### config.mk
export PLATFORM = asap7
export DESIGN_NAME = id_ex_stage
export DESIGN_NICKNAME = d
export VERILOG_FILES = /design/src/rtl/cpu_pkg.sv /design/src/rtl/fwd_mux.sv /design/src/rtl/id_ex_stage.sv
export SDC_FILE = /design/constraint.sdc
export NUM_CORES = 1
export LEC_CHECK = 0
export BUFFER_PORTS_ARGS = -buffer_cell BUFx2_ASAP7_75t_R
export CAP_MARGIN = 20
export CORE_ASPECT_RATIO = 1.4
export CORE_MARGIN = 3
export CORE_UTILIZATION = 40
export CORNER = TC
export DETAILED_ROUTE_END_ITERATION = 10
export GPL_ROUTABILITY_DRIVEN = 0
export PLACE_DENSITY_LB_ADDON = 0.15
export SETUP_SLACK_MARGIN = 5.0
export SYNTH_ARGS = -nofsm -noshare
export SYNTH_HDL_FRONTEND = slang
export SYNTH_SLANG_ARGS = --single-unit
### constraint.sdc
# times in ps, capacitances in fF
create_clock -name clk -period 590 [get_ports clk]
set_input_delay 29.5 -clock clk [delete_from_list [all_inputs] [get_ports clk]]
set_output_delay 29.5 -clock clk [all_outputs]
set_load 1 [all_outputs]
### src/rtl/cpu_pkg.sv
// Shared CPU datapath widths and ALU operation encodings.
package cpu_pkg;

  localparam int DATA_W     = 32;
  localparam int REG_ADDR_W = 5;
  localparam int ALUCTRL_W  = 3;

  localparam logic [ALUCTRL_W-1:0] ALU_AND = 3'b000;
  localparam logic [ALUCTRL_W-1:0] ALU_OR  = 3'b001;
  localparam logic [ALUCTRL_W-1:0] ALU_ADD = 3'b010;
  localparam logic [ALUCTRL_W-1:0] ALU_SUB = 3'b110;
  localparam logic [ALUCTRL_W-1:0] ALU_SLT = 3'b111;

  function automatic logic is_alu_op(input logic [ALUCTRL_W-1:0] op);
    return (op == ALU_AND) || (op == ALU_OR) || (op == ALU_ADD) ||
           (op == ALU_SUB) || (op == ALU_SLT);
  endfunction

endpackage

### src/rtl/fwd_mux.sv
// Operand forwarding select: EX/MEM beats MEM/WB, register 0 is never forwarded.
module fwd_mux
  import cpu_pkg::*;
#(
  parameter int FWD_DATA_W = DATA_W,
  parameter int FWD_ADDR_W = REG_ADDR_W
) (
  input  logic [FWD_ADDR_W-1:0] src_addr_i,
  input  logic [FWD_DATA_W-1:0] held_data_i,
  input  logic                  exm_reg_write_i,
  input  logic [FWD_ADDR_W-1:0] exm_write_reg_i,
  input  logic [FWD_DATA_W-1:0] exm_result_i,
  input  logic                  wb_reg_write_i,
  input  logic [FWD_ADDR_W-1:0] wb_write_reg_i,
  input  logic [FWD_DATA_W-1:0] wb_result_i,
  output logic [FWD_DATA_W-1:0] fwd_data_o
);

  logic exm_hit;
  logic wb_hit;

  assign exm_hit = exm_reg_write_i && (exm_write_reg_i != '0) && (exm_write_reg_i == src_addr_i);
  assign wb_hit  = wb_reg_write_i  && (wb_write_reg_i  != '0) && (wb_write_reg_i  == src_addr_i);

  always_comb begin
    fwd_data_o = held_data_i;
    if (exm_hit) begin
      fwd_data_o = exm_result_i;
    end else if (wb_hit) begin
      fwd_data_o = wb_result_i;
    end
  end

endmodule

### src/rtl/id_ex_stage.sv
// ID/EX pipeline register with EX/MEM and MEM/WB operand forwarding into the ALU.
// Build option: ID_EX_SKID_EN adds a one-entry skid buffer so in_ready is registered.
module id_ex_stage #(
  parameter int DATA_W     = cpu_pkg::DATA_W,
  parameter int REG_ADDR_W = cpu_pkg::REG_ADDR_W,
  parameter int ALUCTRL_W  = cpu_pkg::ALUCTRL_W
) (
  input  logic                  clk,
  input  logic                  resetn,
  input  logic                  flush,
  input  logic                  in_valid,
  output logic                  in_ready,
  input  logic [DATA_W-1:0]     in_rs_data,
  input  logic [DATA_W-1:0]     in_rt_data,
  input  logic [DATA_W-1:0]     in_imm,
  input  logic [REG_ADDR_W-1:0] in_rs,
  input  logic [REG_ADDR_W-1:0] in_rt,
  input  logic                  in_alu_src,
  input  logic [ALUCTRL_W-1:0]  in_alu_control,
  input  logic                  exm_reg_write,
  input  logic [REG_ADDR_W-1:0] exm_write_reg,
  input  logic [DATA_W-1:0]     exm_result,
  input  logic                  wb_reg_write,
  input  logic [REG_ADDR_W-1:0] wb_write_reg,
  input  logic [DATA_W-1:0]     wb_result,
  output logic                  out_valid,
  input  logic                  out_ready,
  output logic [DATA_W-1:0]     num1,
  output logic [DATA_W-1:0]     num2,
  output logic [ALUCTRL_W-1:0]  alu_control,
  output logic [DATA_W-1:0]     store_data
);

  localparam int ENT_W = 3*DATA_W + 2*REG_ADDR_W + 1 + ALUCTRL_W;

  logic [ENT_W-1:0]      in_entry;
  logic [ENT_W-1:0]      main_q, main_d;
  logic                  out_valid_q, out_valid_d;
  logic                  load;

  logic [DATA_W-1:0]     m_rs_data, m_rt_data, m_imm;
  logic [REG_ADDR_W-1:0] m_rs, m_rt;
  logic                  m_alu_src;
  logic [ALUCTRL_W-1:0]  m_alu_control;

  assign in_entry = {in_rs_data, in_rt_data, in_imm, in_rs, in_rt, in_alu_src, in_alu_control};
  assign {m_rs_data, m_rt_data, m_imm, m_rs, m_rt, m_alu_src, m_alu_control} = main_q;
  assign load = in_valid && in_ready;

`ifdef ID_EX_SKID_EN
  logic [ENT_W-1:0] skid_q, skid_d;
  logic             skid_valid_q, skid_valid_d;

  assign in_ready = !skid_valid_q;

  // The skid entry only fills while main is held, so it always drains first.
  always_comb begin
    main_d       = main_q;
    out_valid_d  = out_valid_q;
    skid_d       = skid_q;
    skid_valid_d = skid_valid_q;
    if (!out_valid_q || out_ready) begin
      if (skid_valid_q) begin
        main_d       = skid_q;
        out_valid_d  = 1'b1;
        skid_valid_d = 1'b0;
      end else if (load) begin
        main_d      = in_entry;
        out_valid_d = 1'b1;
      end else begin
        out_valid_d = 1'b0;
      end
    end else if (load) begin
      skid_d       = in_entry;
      skid_valid_d = 1'b1;
    end
    if (flush) begin
      out_valid_d  = 1'b0;
      skid_valid_d = 1'b0;
    end
  end

  always_ff @(posedge clk or negedge resetn) begin
    if (!resetn) begin
      skid_q       <= '0;
      skid_valid_q <= 1'b0;
    end else begin
      skid_q       <= skid_d;
      skid_valid_q <= skid_valid_d;
    end
  end
`else
  assign in_ready = !out_valid_q || out_ready;

  always_comb begin
    main_d      = main_q;
    out_valid_d = out_valid_q;
    if (load) begin
      main_d      = in_entry;
      out_valid_d = 1'b1;
    end else if (out_ready) begin
      out_valid_d = 1'b0;
    end
    if (flush) begin
      out_valid_d = 1'b0;
    end
  end
`endif

  // Clearing main_q also leaves alu_control at AND (000).
  always_ff @(posedge clk or negedge resetn) begin
    if (!resetn) begin
      main_q      <= '0;
      out_valid_q <= 1'b0;
    end else begin
      main_q      <= main_d;
      out_valid_q <= out_valid_d;
    end
  end

  logic [REG_ADDR_W-1:0] fwd_addr [2];
  logic [DATA_W-1:0]     fwd_held [2];
  logic [DATA_W-1:0]     fwd_data [2];

  assign fwd_addr[0] = m_rs;
  assign fwd_addr[1] = m_rt;
  assign fwd_held[0] = m_rs_data;
  assign fwd_held[1] = m_rt_data;

  for (genvar gi = 0; gi < 2; gi++) begin : g_fwd
    fwd_mux #(
      .FWD_DATA_W (DATA_W),
      .FWD_ADDR_W (REG_ADDR_W)
    ) u_fwd_mux (
      .src_addr_i      (fwd_addr[gi]),
      .held_data_i     (fwd_held[gi]),
      .exm_reg_write_i (exm_reg_write),
      .exm_write_reg_i (exm_write_reg),
      .exm_result_i    (exm_result),
      .wb_reg_write_i  (wb_reg_write),
      .wb_write_reg_i  (wb_write_reg),
      .wb_result_i     (wb_result),
      .fwd_data_o      (fwd_data[gi])
    );
  end

  assign out_valid   = out_valid_q;
  assign num1        = fwd_data[0];
  assign num2        = m_alu_src ? m_imm : fwd_data[1];
  assign store_data  = fwd_data[1];
  assign alu_control = m_alu_control;

endmodule

==> out/metrics.yaml, run 1 <==
max_stage_delay_ps: 139
seqPwrFrac: 0.357
max_slew_margin: 0.180
path_clk_slew_ps: 31
hp-class: "primary input to asynchronous set/reset pin"
insertion_delay_ps: 70
violations: "hold timing"
switching_share: 0.349
crit_arrival_ps: 508
place_hpwl_um: 2830
initial_utilization: 0.410
clock_sinks: 111
yosys_warnings: 1
m4_length_um: 682
tightest_slew_ps: 262
rsz0062_at_grt: "no"
r2r_end: "main_q[13]"
whs_ps: -0.0124
power.switching_mw: 0.226
status: "complete, but fails checks"
drv_cap: 0
cp-end-kind: "output port"
drt-total-wl_um: 3820
grt_pass1_wl_um: 5510
dpl.cell_count: 1280
dieArea_um2: 500
die_h_um: 25.3
slowest_stage: "NAND3x1"
setup_viol: 0
wl_m2_um: 1240
wl_per_cell_um: 2.51
dr.pass1.iters: 4
worst_slack_ps: 52.7
ys_seq_area_frac: 0.396
remaining_drc_errors: 0
yosysTopAreaCell: "DFFASRHQNx1"
min_period_ps: 537
p_int_mw: 0.421
final_cells: 1522
cts_buffers: 9
crit_fanout: 33
drive_gt1_frac: 0.479
critPathKind: "register to output port"
insertedDiodeCount: 0
finalHoldViolations: 1
setup.worst_path.start_class: "register"
drtIter0Drc: 271
wl_m3_um: 1600
cts_hold_buf: 226
setup-tns-final_ps: 0
area_growth_syn_to_layout_pct: 41.6
p_clk_frac: 0.206
p_per_area_nw_per_um2: 4300
r2r_cells: 5
port-buffer-count: 291
cts-root-buf: "BUFx4"
cts_tree: "built"
ant_nets: 0
fin_worst_skew_ps: 5.26
rrSetupSlack_ps: 243
cts-htree-levels: 3
synth_area_leaders: "DFFASRHQNx1 40%, AO21x1 14%, NOR2x1 12%"
synth_seq_cells: 111
fmax_ghz: 1.86
cts_resized: 0
fin_crit_sh: 0.911
num_rows: 70
combPwrFrac: 0.437
num_vias: 10200
avgSynthCellArea_um2: 0.132
synth_top_area_frac: 0.396
layout.nets: 1568
ios: 292
peakVddDrop_mv: 1.35
pre_cts_slack_ps: 129
dieWidth_um: 19.8
post_drt_via_cell_ratio: 6.68
crit_chain: "XOR2x2 -> AND2x2 -> NAND3x1 -> AO221x1 -> OA21x2 -> BUFx2"
synth_cell_types: 27
syn_inst: 804
total_leakage_power_nw: 103
drv_slew: 0
cts_buffer_depth: 2
grt_pass1_vias: 9373
track_usage: 0.0887
post-cts-setup-buffers: 0
core_region_area_um2: 259
grt_overflow_total: 0
synth_area_um2: 106
grt_max_degree: 99
required_ps: 561
r2r-start: "out_valid"
layout make-up:
class	instances	area, µm²
Clock buffer	15	1.90
Clock inverter	1	0.0875
Fill cell	1505	109
Inverter	37	1.62
Multi-Input combinational cell	579	56.8
Sequential cell	111	42.1
Tap cell	140	4.08
Tie cell	111	4.86
Timing Repair Buffer	528	39.2
worst max-delay path: cells and delay by family, from the launching register on:
kind / cells / cell delay, ps
AOI/OAI and AO/OA: 2 / 87
xor gates and xnor gates: 1 / 37
buffers and inverters: 1 / 22
DFF: 1 / 81
and+or+nand+nor: 2 / 199
power by group through the flow:
stage	logic [mW]	registers [mW]	clock network, mW
final	0.283	0.231	0.133
after global routing	0.298	0.233	0.142
after CTS	0.285	0.231	0.136
after detailed placement	0.258	0.236	0
after global placement	0.257	0.236	0
after floorplan	0.174	0.234	0
cell usage after synthesis:
master and count:
INVx1 37, AND4x2 1, NAND2x2 1, AND2x2 5
XNOR2x2 5, NAND3x1 1, OAI22x1 1, DFFASRHQNx1 111
BUFx6f 1, AND5x2 1, OR2x2 3, OA21x2 95
BUFx3 4, AND3x1 33, XNOR2x1 5, AO21x1 173
OR5x1 4, BUFx2 68, NOR2x1 144, TIEHIx1 1
AO221x1 32, AOI21x1 33, OR3x1 33, NAND2x1 1
AOI221x1 1, BUFx4f 3, XOR2x2 7
per-layer routing:
layer  vias to the layer above  share of wire  GRT usage
M1                        3814              -          -
M2                        5451           0.33      0.174
M3                         748           0.42      0.158
M4                         157           0.18     0.0661
M5                           0          0.076     0.0420
M6                           0              0          0
M7                           -              0          0
state kept, by name, indices dropped and copies added (netlist names):
register   flops
main_q       110
out_valid      1
cells in the final DEF, fill, tap and decap left out, drive strengths merged:
| cell type | instances |
|---|---|
| BUF | 543 |
| AO21 | 173 |
| NOR2 | 144 |
| DFFASRHQN | 111 |
| TIEHI | 111 |
| OA21 | 95 |
| INV | 38 |
| AND3 | 33 |
| OR3 | 33 |
| AOI21 | 33 |
| AO221 | 32 |
| XNOR2 | 10 |
| XOR2 | 7 |
| AND2 | 5 |
| OR5 | 4 |
| OR2 | 3 |
| NAND2 | 2 |
| OAI22 | 1 |
| AOI221 | 1 |
| AND4 | 1 |
| NAND3 | 1 |
| AND5 | 1 |
worst max path at each step:
stage / cells past startpoint / endpoint / start
after global routing: 6 / store_data[14] / main_q[7]
after CTS: 6 / store_data[22] / main_q[7]
after global placement: 7 / num2[19] / exm_write_reg[0]
after detailed placement: 7 / num2[27] / exm_write_reg[0]
after floorplan: 7 / num2[10] / main_q[4]
final: 6 / store_data[22] / main_q[7]
per-stage QoR:
stage,utilization,area [µm²],power (mW)
2_1_floorplan,-,111,0.407
3_3_place_gp,0.510,132,0.493
3_5_place_dp,0.510,132,0.495
4_1_cts,0.581,151,0.652
5_1_grt,0.581,151,0.673
6_report,0.581,151,0.647
cell families (layout without fill, tap and decap cells):
group                  count (synthesis)  count (layout)  share of synthesized area
AND/OR/NAND/NOR                      227             227                      0.191
buffers and inverters                113             581                     0.0698
AO/OA/AOI/OAI                        335             335                      0.317
XOR/XNOR                              17              17                     0.0263
flip-flops                           111             111                      0.396
other                                  1             111                   0.000411
(Power assumes the default switching activity.)
==> run 2: changes to the inputs <==
- CORE_UTILIZATION: 40 -> 55
==> run 2 against run 1 <==
Against the previous run:
- the run now ends clean
- setup slack better by 8.4 ps
- utilization is 21 points higher
- non-clock buffer count is 1 higher
- die area is 20% lower
- total power is 0.27% lower
- critical path type unchanged
- hold slack better by 6.6 ps
- design area is 0.48% lower
- largest cell class unchanged
==> out/metrics.yaml, run 2 (synthesis gave the netlist of run 1 again) <==
switching_share: 0.369  # was 0.349
final_cell_mix: "519 x BUFx2, 173 x AO21x1, 144 x NOR2x1, 111 x DFFASRHQNx1, 111 x TIEHIx1"  # was 517 x BUFx2, 173 x AO21x1, 144 x NOR2x1, 111 x DFFASRHQNx1, 111 x TIEHIx1
crit_fanout: 33  # unchanged
seqPwrFrac: 0.361  # was 0.357
layout.nets: 1569  # was 1568
insertedDiodeCount: 0  # unchanged
min_from: "in_rs_data[6]"
hp-class: "primary input to register"  # was primary input to asynchronous set/reset pin
track_usage: 0.112  # was 0.0887
cts_buffer_depth: 2  # unchanged
peakVddDrop_mv: 1.51  # was 1.35 mV
power.switching_mw: 0.238  # was 0.226 mW
hold_end: "main_q[84]"
top_register: "main_q"  # unchanged
area_growth_syn_to_layout_pct: 40.9  # was 41.6%
die_h_um: 22.5  # was 25.3 µm
tightest_slew_ps: 286  # was 262 ps
post-cts-setup-buffers: 0  # unchanged
hold_depth: 4
combPwrFrac: 0.439  # was 0.437
crit_arrival_ps: 499  # was 508 ps
dieWidth_um: 17.8  # was 19.8 µm
initial_utilization: 0.560  # was 0.410
setup-tns-final_ps: 0  # unchanged
largest_reg_flops: 110  # unchanged
setup.worst_path.start_class: "register"  # unchanged
dpl.cell_count: 1258  # was 1280
pre_cts_slack_ps: 143  # was 129 ps
setup_viol: 0  # unchanged
remaining_drc_errors: 0  # unchanged
grt.m4_usage: 0.0666  # was 0.0661
grt_overflow_total: 0  # unchanged
final_common_cell: "BUFx2"  # unchanged
cts_buffers: 9  # unchanged
port-buffer-count: 291  # unchanged
grt_max_degree: 84  # was 99
dr.pass1.iters: 4  # unchanged
p_int_mw: 0.407  # was 0.421 mW
busiest_layer: "M3"  # was M2
post_drt_via_cell_ratio: 7.07  # was 6.68
fmax_ghz: 1.89  # was 1.86 GHz
cp-end-kind: "output port"  # unchanged
path_clk_slew_ps: 36  # was 31 ps
status: "finished, final reports clean"  # was complete, but fails checks
clock_sinks: 111  # unchanged
drtIter0Drc: 289  # was 271
cts-root-buf: "BUFx4"  # unchanged
num_vias: 10600  # was 10200
drv_slew: 0  # unchanged
drive_gt1_frac: 0.479  # about the same
r2r-start: "out_valid"  # unchanged
min_period_ps: 529  # was 537 ps
r2r_end: "main_q[89]"  # was main_q[13]
final_cells: 1503  # was 1522
required_ps: 561  # about the same
r2r_cells: 5  # unchanged
num_rows: 60  # was 70
max_slew_margin: 0.106  # was 0.180
p_per_area_nw_per_um2: 4310  # was 4300 nW/µm²
dieArea_um2: 399  # was 500 µm²
drt-total-wl_um: 3890  # was 3820 µm
core_region_area_um2: 190  # was 259 µm²
critPathKind: "register to output port"  # unchanged
rsz0062_at_grt: "no"  # unchanged
rrSetupSlack_ps: 226  # was 243 ps
place_hpwl_um: 2780  # was 2830 µm
cts-htree-levels: 3  # unchanged
worst_slack_ps: 61.1  # was 52.7 ps
wl_per_cell_um: 2.58  # was 2.51 µm
fin_worst_skew_ps: 4.92  # was 5.26 ps
insertion_delay_ps: 68  # was 70 ps
use_m2: 0.204  # was 0.174
fin_crit_sh: 0.896  # was 0.911
grt_pass1_vias: 9686  # was 9373
finalHoldViolations: 0  # was 1
total_leakage_power_nw: 102  # was 103 nW
grtUsagem3: 0.218  # was 0.158
wl_m3_um: 1760  # was 1600 µm
ios: 292  # unchanged
cts_tree: "built"  # unchanged
grt_pass1_wl_um: 5610  # was 5510 µm
p_clk_frac: 0.200  # was 0.206
ant_nets: 0  # unchanged
drv_cap: 0  # unchanged
nFillCells: 986  # was 1505
cts_resized: 0  # unchanged
wl_m2_um: 1080  # was 1240 µm
m4_length_um: 688  # was 682 µm
cts_hold_buf: 229  # was 226
## run 2: worst max-delay path, cell delays in order, from the launching register on
cell and delay (ps):
DFFASRHQNx1 82, XOR2x2 37, AND2x2 59, NAND3x1 135
AO221x1 63, OA21x2 24, BUFx2 21
## run 2: power groups by stage
stage               registers, mW  logic, mW  clock network (mW)
global route                0.235      0.296               0.135
detailed placement          0.238      0.254                   0
floorplan                   0.234      0.174                   0
CTS                         0.233      0.281               0.129
global placement            0.238      0.252                   0
finish                      0.233      0.284               0.129
## run 2: layer usage
metal | part of all wire | vias up
M7 | 0 | -
M6 | 0.00026 | 0
M5 | 0.093 | 8
M4 | 0.18 | 186
M3 | 0.45 | 1061
M2 | 0.28 | 5564
M1 | - | 3814
## run 2: cell type report
class	instances	area [µm²]	area share
tap	120	3.50	0.0233
multi-input combinational	579	56.8	0.379
inverter	37	1.62	0.0108
sequential	111	42.1	0.281
timing repair buffer	529	38.9	0.260
tie	111	4.86	0.0324
clock buffer	11	1.30	0.00866
clock inverter	5	0.787	0.00525
## run 2: per-stage QoR
stage / power [mW] / utilization / instance area (µm²) / hold slack [ps]
after global placement: 0.490 / 0.691 / 131 / 40.7
after detailed placement: 0.492 / 0.691 / 131 / 41.9
after CTS: 0.643 / 0.790 / 150 / 3.22
after global routing: 0.666 / 0.790 / 150 / 2.69
after floorplan: 0.407 / - / 111 / 8.34
final: 0.646 / 0.790 / 150 / 6.59
## run 2: how the worst max path moves through the flow
| stage | start | to | cells past startpoint |
|---|---|---|---|
| 2_1_floorplan | main_q[4] | num2[10] | 7 |
| 3_3_place_gp | wb_write_reg[1] | store_data[20] | 7 |
| 3_5_place_dp | wb_write_reg[1] | store_data[20] | 7 |
| 4_1_cts | main_q[7] | store_data[20] | 6 |
| 5_1_grt | main_q[8] | store_data[15] | 6 |
| 6_report | main_q[7] | store_data[20] | 6 |
==> run 3: changes to the inputs <==
- MAX_ROUTING_LAYER: not set -> M5
==> run 3 against run 2 <==
Against the previous run:
- the run now ends with hold timing unresolved
- die area stayed put
- critical path depth unchanged
- setup slack lost 7.6 ps
- clock power down 9%
- first-iteration DRC count rose by 6.9%
- sequential power barely moved
- hold slack lost 8.5 ps
- wire length decreased by 1.9%
- maximum frequency shrank 1.4%
- sequential share of layout area up 0.11 points
- cell count is 0.20% lower
- critical path type unchanged
- largest cell class unchanged
==> out/metrics.yaml, run 3 (synthesis gave the netlist of run 1 again) <==
grt_pass1_wl_um: 5510  # was 5610 µm
grt_pass1_vias: 9427  # was 9686
insertion_delay_ps: 67  # was 68 ps
peakVddDrop_mv: 1.79  # was 1.51 mV
remaining_drc_errors: 0  # unchanged
track_usage: 0.144  # was 0.112
r2r_cells: 5  # unchanged
core_region_area_um2: 190  # unchanged
p_int_mw: 0.405  # was 0.407 mW
cts_tree: "built"  # unchanged
switching_share: 0.360  # was 0.369
largest_reg_flops: 110  # unchanged
cts_buffers: 9  # unchanged
num_rows: 60  # unchanged
dr.pass1.iters: 4  # unchanged
ios: 292  # unchanged
rrSetupSlack_ps: 253  # was 226 ps
drv_cap: 0  # unchanged
cts_resized: 0  # unchanged
combPwrFrac: 0.445  # was 0.439
p_total_mw: 0.633  # was 0.646 mW
pre_cts_slack_ps: 144  # was 143 ps
final_common_cell: "BUFx2"  # unchanged
ant_nets: 0  # unchanged
final_cells: 1500  # was 1503
top_register: "main_q"  # unchanged
post_drt_via_cell_ratio: 6.90  # was 7.07
max_slew_margin: 0.0465  # was 0.106
clock_sinks: 111  # unchanged
setup_viol: 0  # unchanged
grt_overflow_total: 0  # unchanged
violations: "hold timing"
port-buffer-count: 291  # unchanged
fmax_ghz: 1.86  # was 1.89 GHz
crit_start: "main_q[7]"  # unchanged
total_leakage_power_nw: 101  # was 102 nW
drive_gt1_frac: 0.478  # was 0.479
critPathKind: "register to output port"  # unchanged
min_period_ps: 536  # was 529 ps
dieArea_um2: 399  # unchanged
rsz0062_at_grt: "no"  # unchanged
setup-tns-final_ps: 0  # unchanged
crit_arrival_ps: 507  # was 499 ps
cts-htree-levels: 3  # unchanged
drt-total-wl_um: 3810  # was 3890 µm
cp-end-kind: "output port"  # unchanged
post-route-util: 0.787  # was 0.790
layout.nets: 1567  # was 1569
r2r_end: "main_q[24]"  # was main_q[89]
final_cell_mix: "519 x BUFx2, 173 x AO21x1, 144 x NOR2x1, 111 x DFFASRHQNx1, 111 x TIEHIx1"  # unchanged
dieWidth_um: 17.8  # unchanged
place_hpwl_um: 2760  # was 2780 µm
worst_slack_ps: 53.5  # was 61.1 ps
drv_slew: 0  # unchanged
whs_ps: -1.88  # was 6.59 ps
initial_utilization: 0.560  # unchanged
crit_chain: "XOR2x2 -> AND2x2 -> NAND3x1 -> AO221x1 -> OA21x2 -> BUFx2"  # unchanged
placed_cell_area_um2: 131  # about the same
cts_buffer_depth: 2  # unchanged
status: "complete, but fails checks"  # was finished, final reports clean
fin_worst_skew_ps: 4.28  # was 4.92 ps
stdcell_area_um2: 149  # was 150 µm²
num_vias: 10300  # was 10600
drtIter0Drc: 309  # was 289
p_clk_frac: 0.186  # was 0.200
hp-class: "primary input to asynchronous set/reset pin"  # was primary input to register
area_growth_syn_to_layout_pct: 40.4  # was 40.9%
power.switching_mw: 0.228  # was 0.238 mW
grt_max_degree: 112  # was 84
wl_per_cell_um: 2.54  # was 2.58 µm
tightest_slew_ps: 305  # was 286 ps
path_clk_slew_ps: 32  # was 36 ps
finalHoldViolations: 2  # was 0
crit_fanout: 33  # unchanged
r2r-start: "out_valid"  # unchanged
setup.worst_path.start_class: "register"  # unchanged
max_stage_delay_ps: 136  # was 135 ps
required_ps: 561  # about the same
die_h_um: 22.5  # unchanged
cts-root-buf: "BUFx4"  # unchanged
dpl.cell_count: 1258  # unchanged
insertedDiodeCount: 0  # unchanged
seqPwrFrac: 0.369  # was 0.361
fin_crit_sh: 0.909  # was 0.896
setup.worst_path.end: "store_data[20]"  # unchanged
p_per_area_nw_per_um2: 4240  # was 4310 nW/µm²
slowest_stage: "NAND3x1"  # unchanged
[run 3: critical path, delay by kind of cell (launching register included)]
kind | cells | cell delay (ps)
buffers and inverters | 1 | 21
AO/OA/AOI/OAI | 2 | 89
AND/OR/NAND/NOR | 2 | 196
flip-flops | 1 | 81
XOR/XNOR | 1 | 38
[run 3: what timing repair did]
action                                 in CTS  in global routing
hold buffers                              226                  1
setup buffers                               0                  0
setup endpoints to repair                   0                  0
endpoints found under the hold margin     131                  7
[run 3: cell type report]
type / count / area [µm²]
Clock buffer: 13 / 1.41
Sequential cell: 111 / 42.1
Multi-Input combinational cell: 579 / 56.8
Tap cell: 120 / 3.50
Timing Repair Buffer: 527 / 38.9
Inverter: 37 / 1.62
Tie cell: 111 / 4.86
Fill cell: 965 / 40.5
Clock inverter: 2 / 0.190
[run 3: worst min path at each step]
stage	startpoint	slack, ps	cells after the start	to
5_1_grt	resetn	4	4	main_q[52]
3_3_place_gp	flush	41	2	out_valid
4_1_cts	in_rt_data[25]	7	4	main_q[71]
2_1_floorplan	resetn	8	0	main_q[0]
3_5_place_dp	flush	42	2	out_valid
6_report	resetn	-2	4	main_q[21]
[run 3: power groups by stage]
stage	clock (mW)	combinational, mW	sequential (mW)
after floorplan	0	0.174	0.234
after global placement	0	0.252	0.238
after detailed placement	0	0.254	0.238
after CTS	0.117	0.280	0.233
after global routing	0.123	0.295	0.235
final	0.118	0.282	0.233
[run 3: per-layer routing]
layer	track usage	wire length, µm	vias up
M1	-	-	3809
M2	0.215	1180	5410
M3	0.219	1770	946
M4	0.0578	578	179
M5	0.0481	282	0
M6	-	0	0
M7	-	0	-
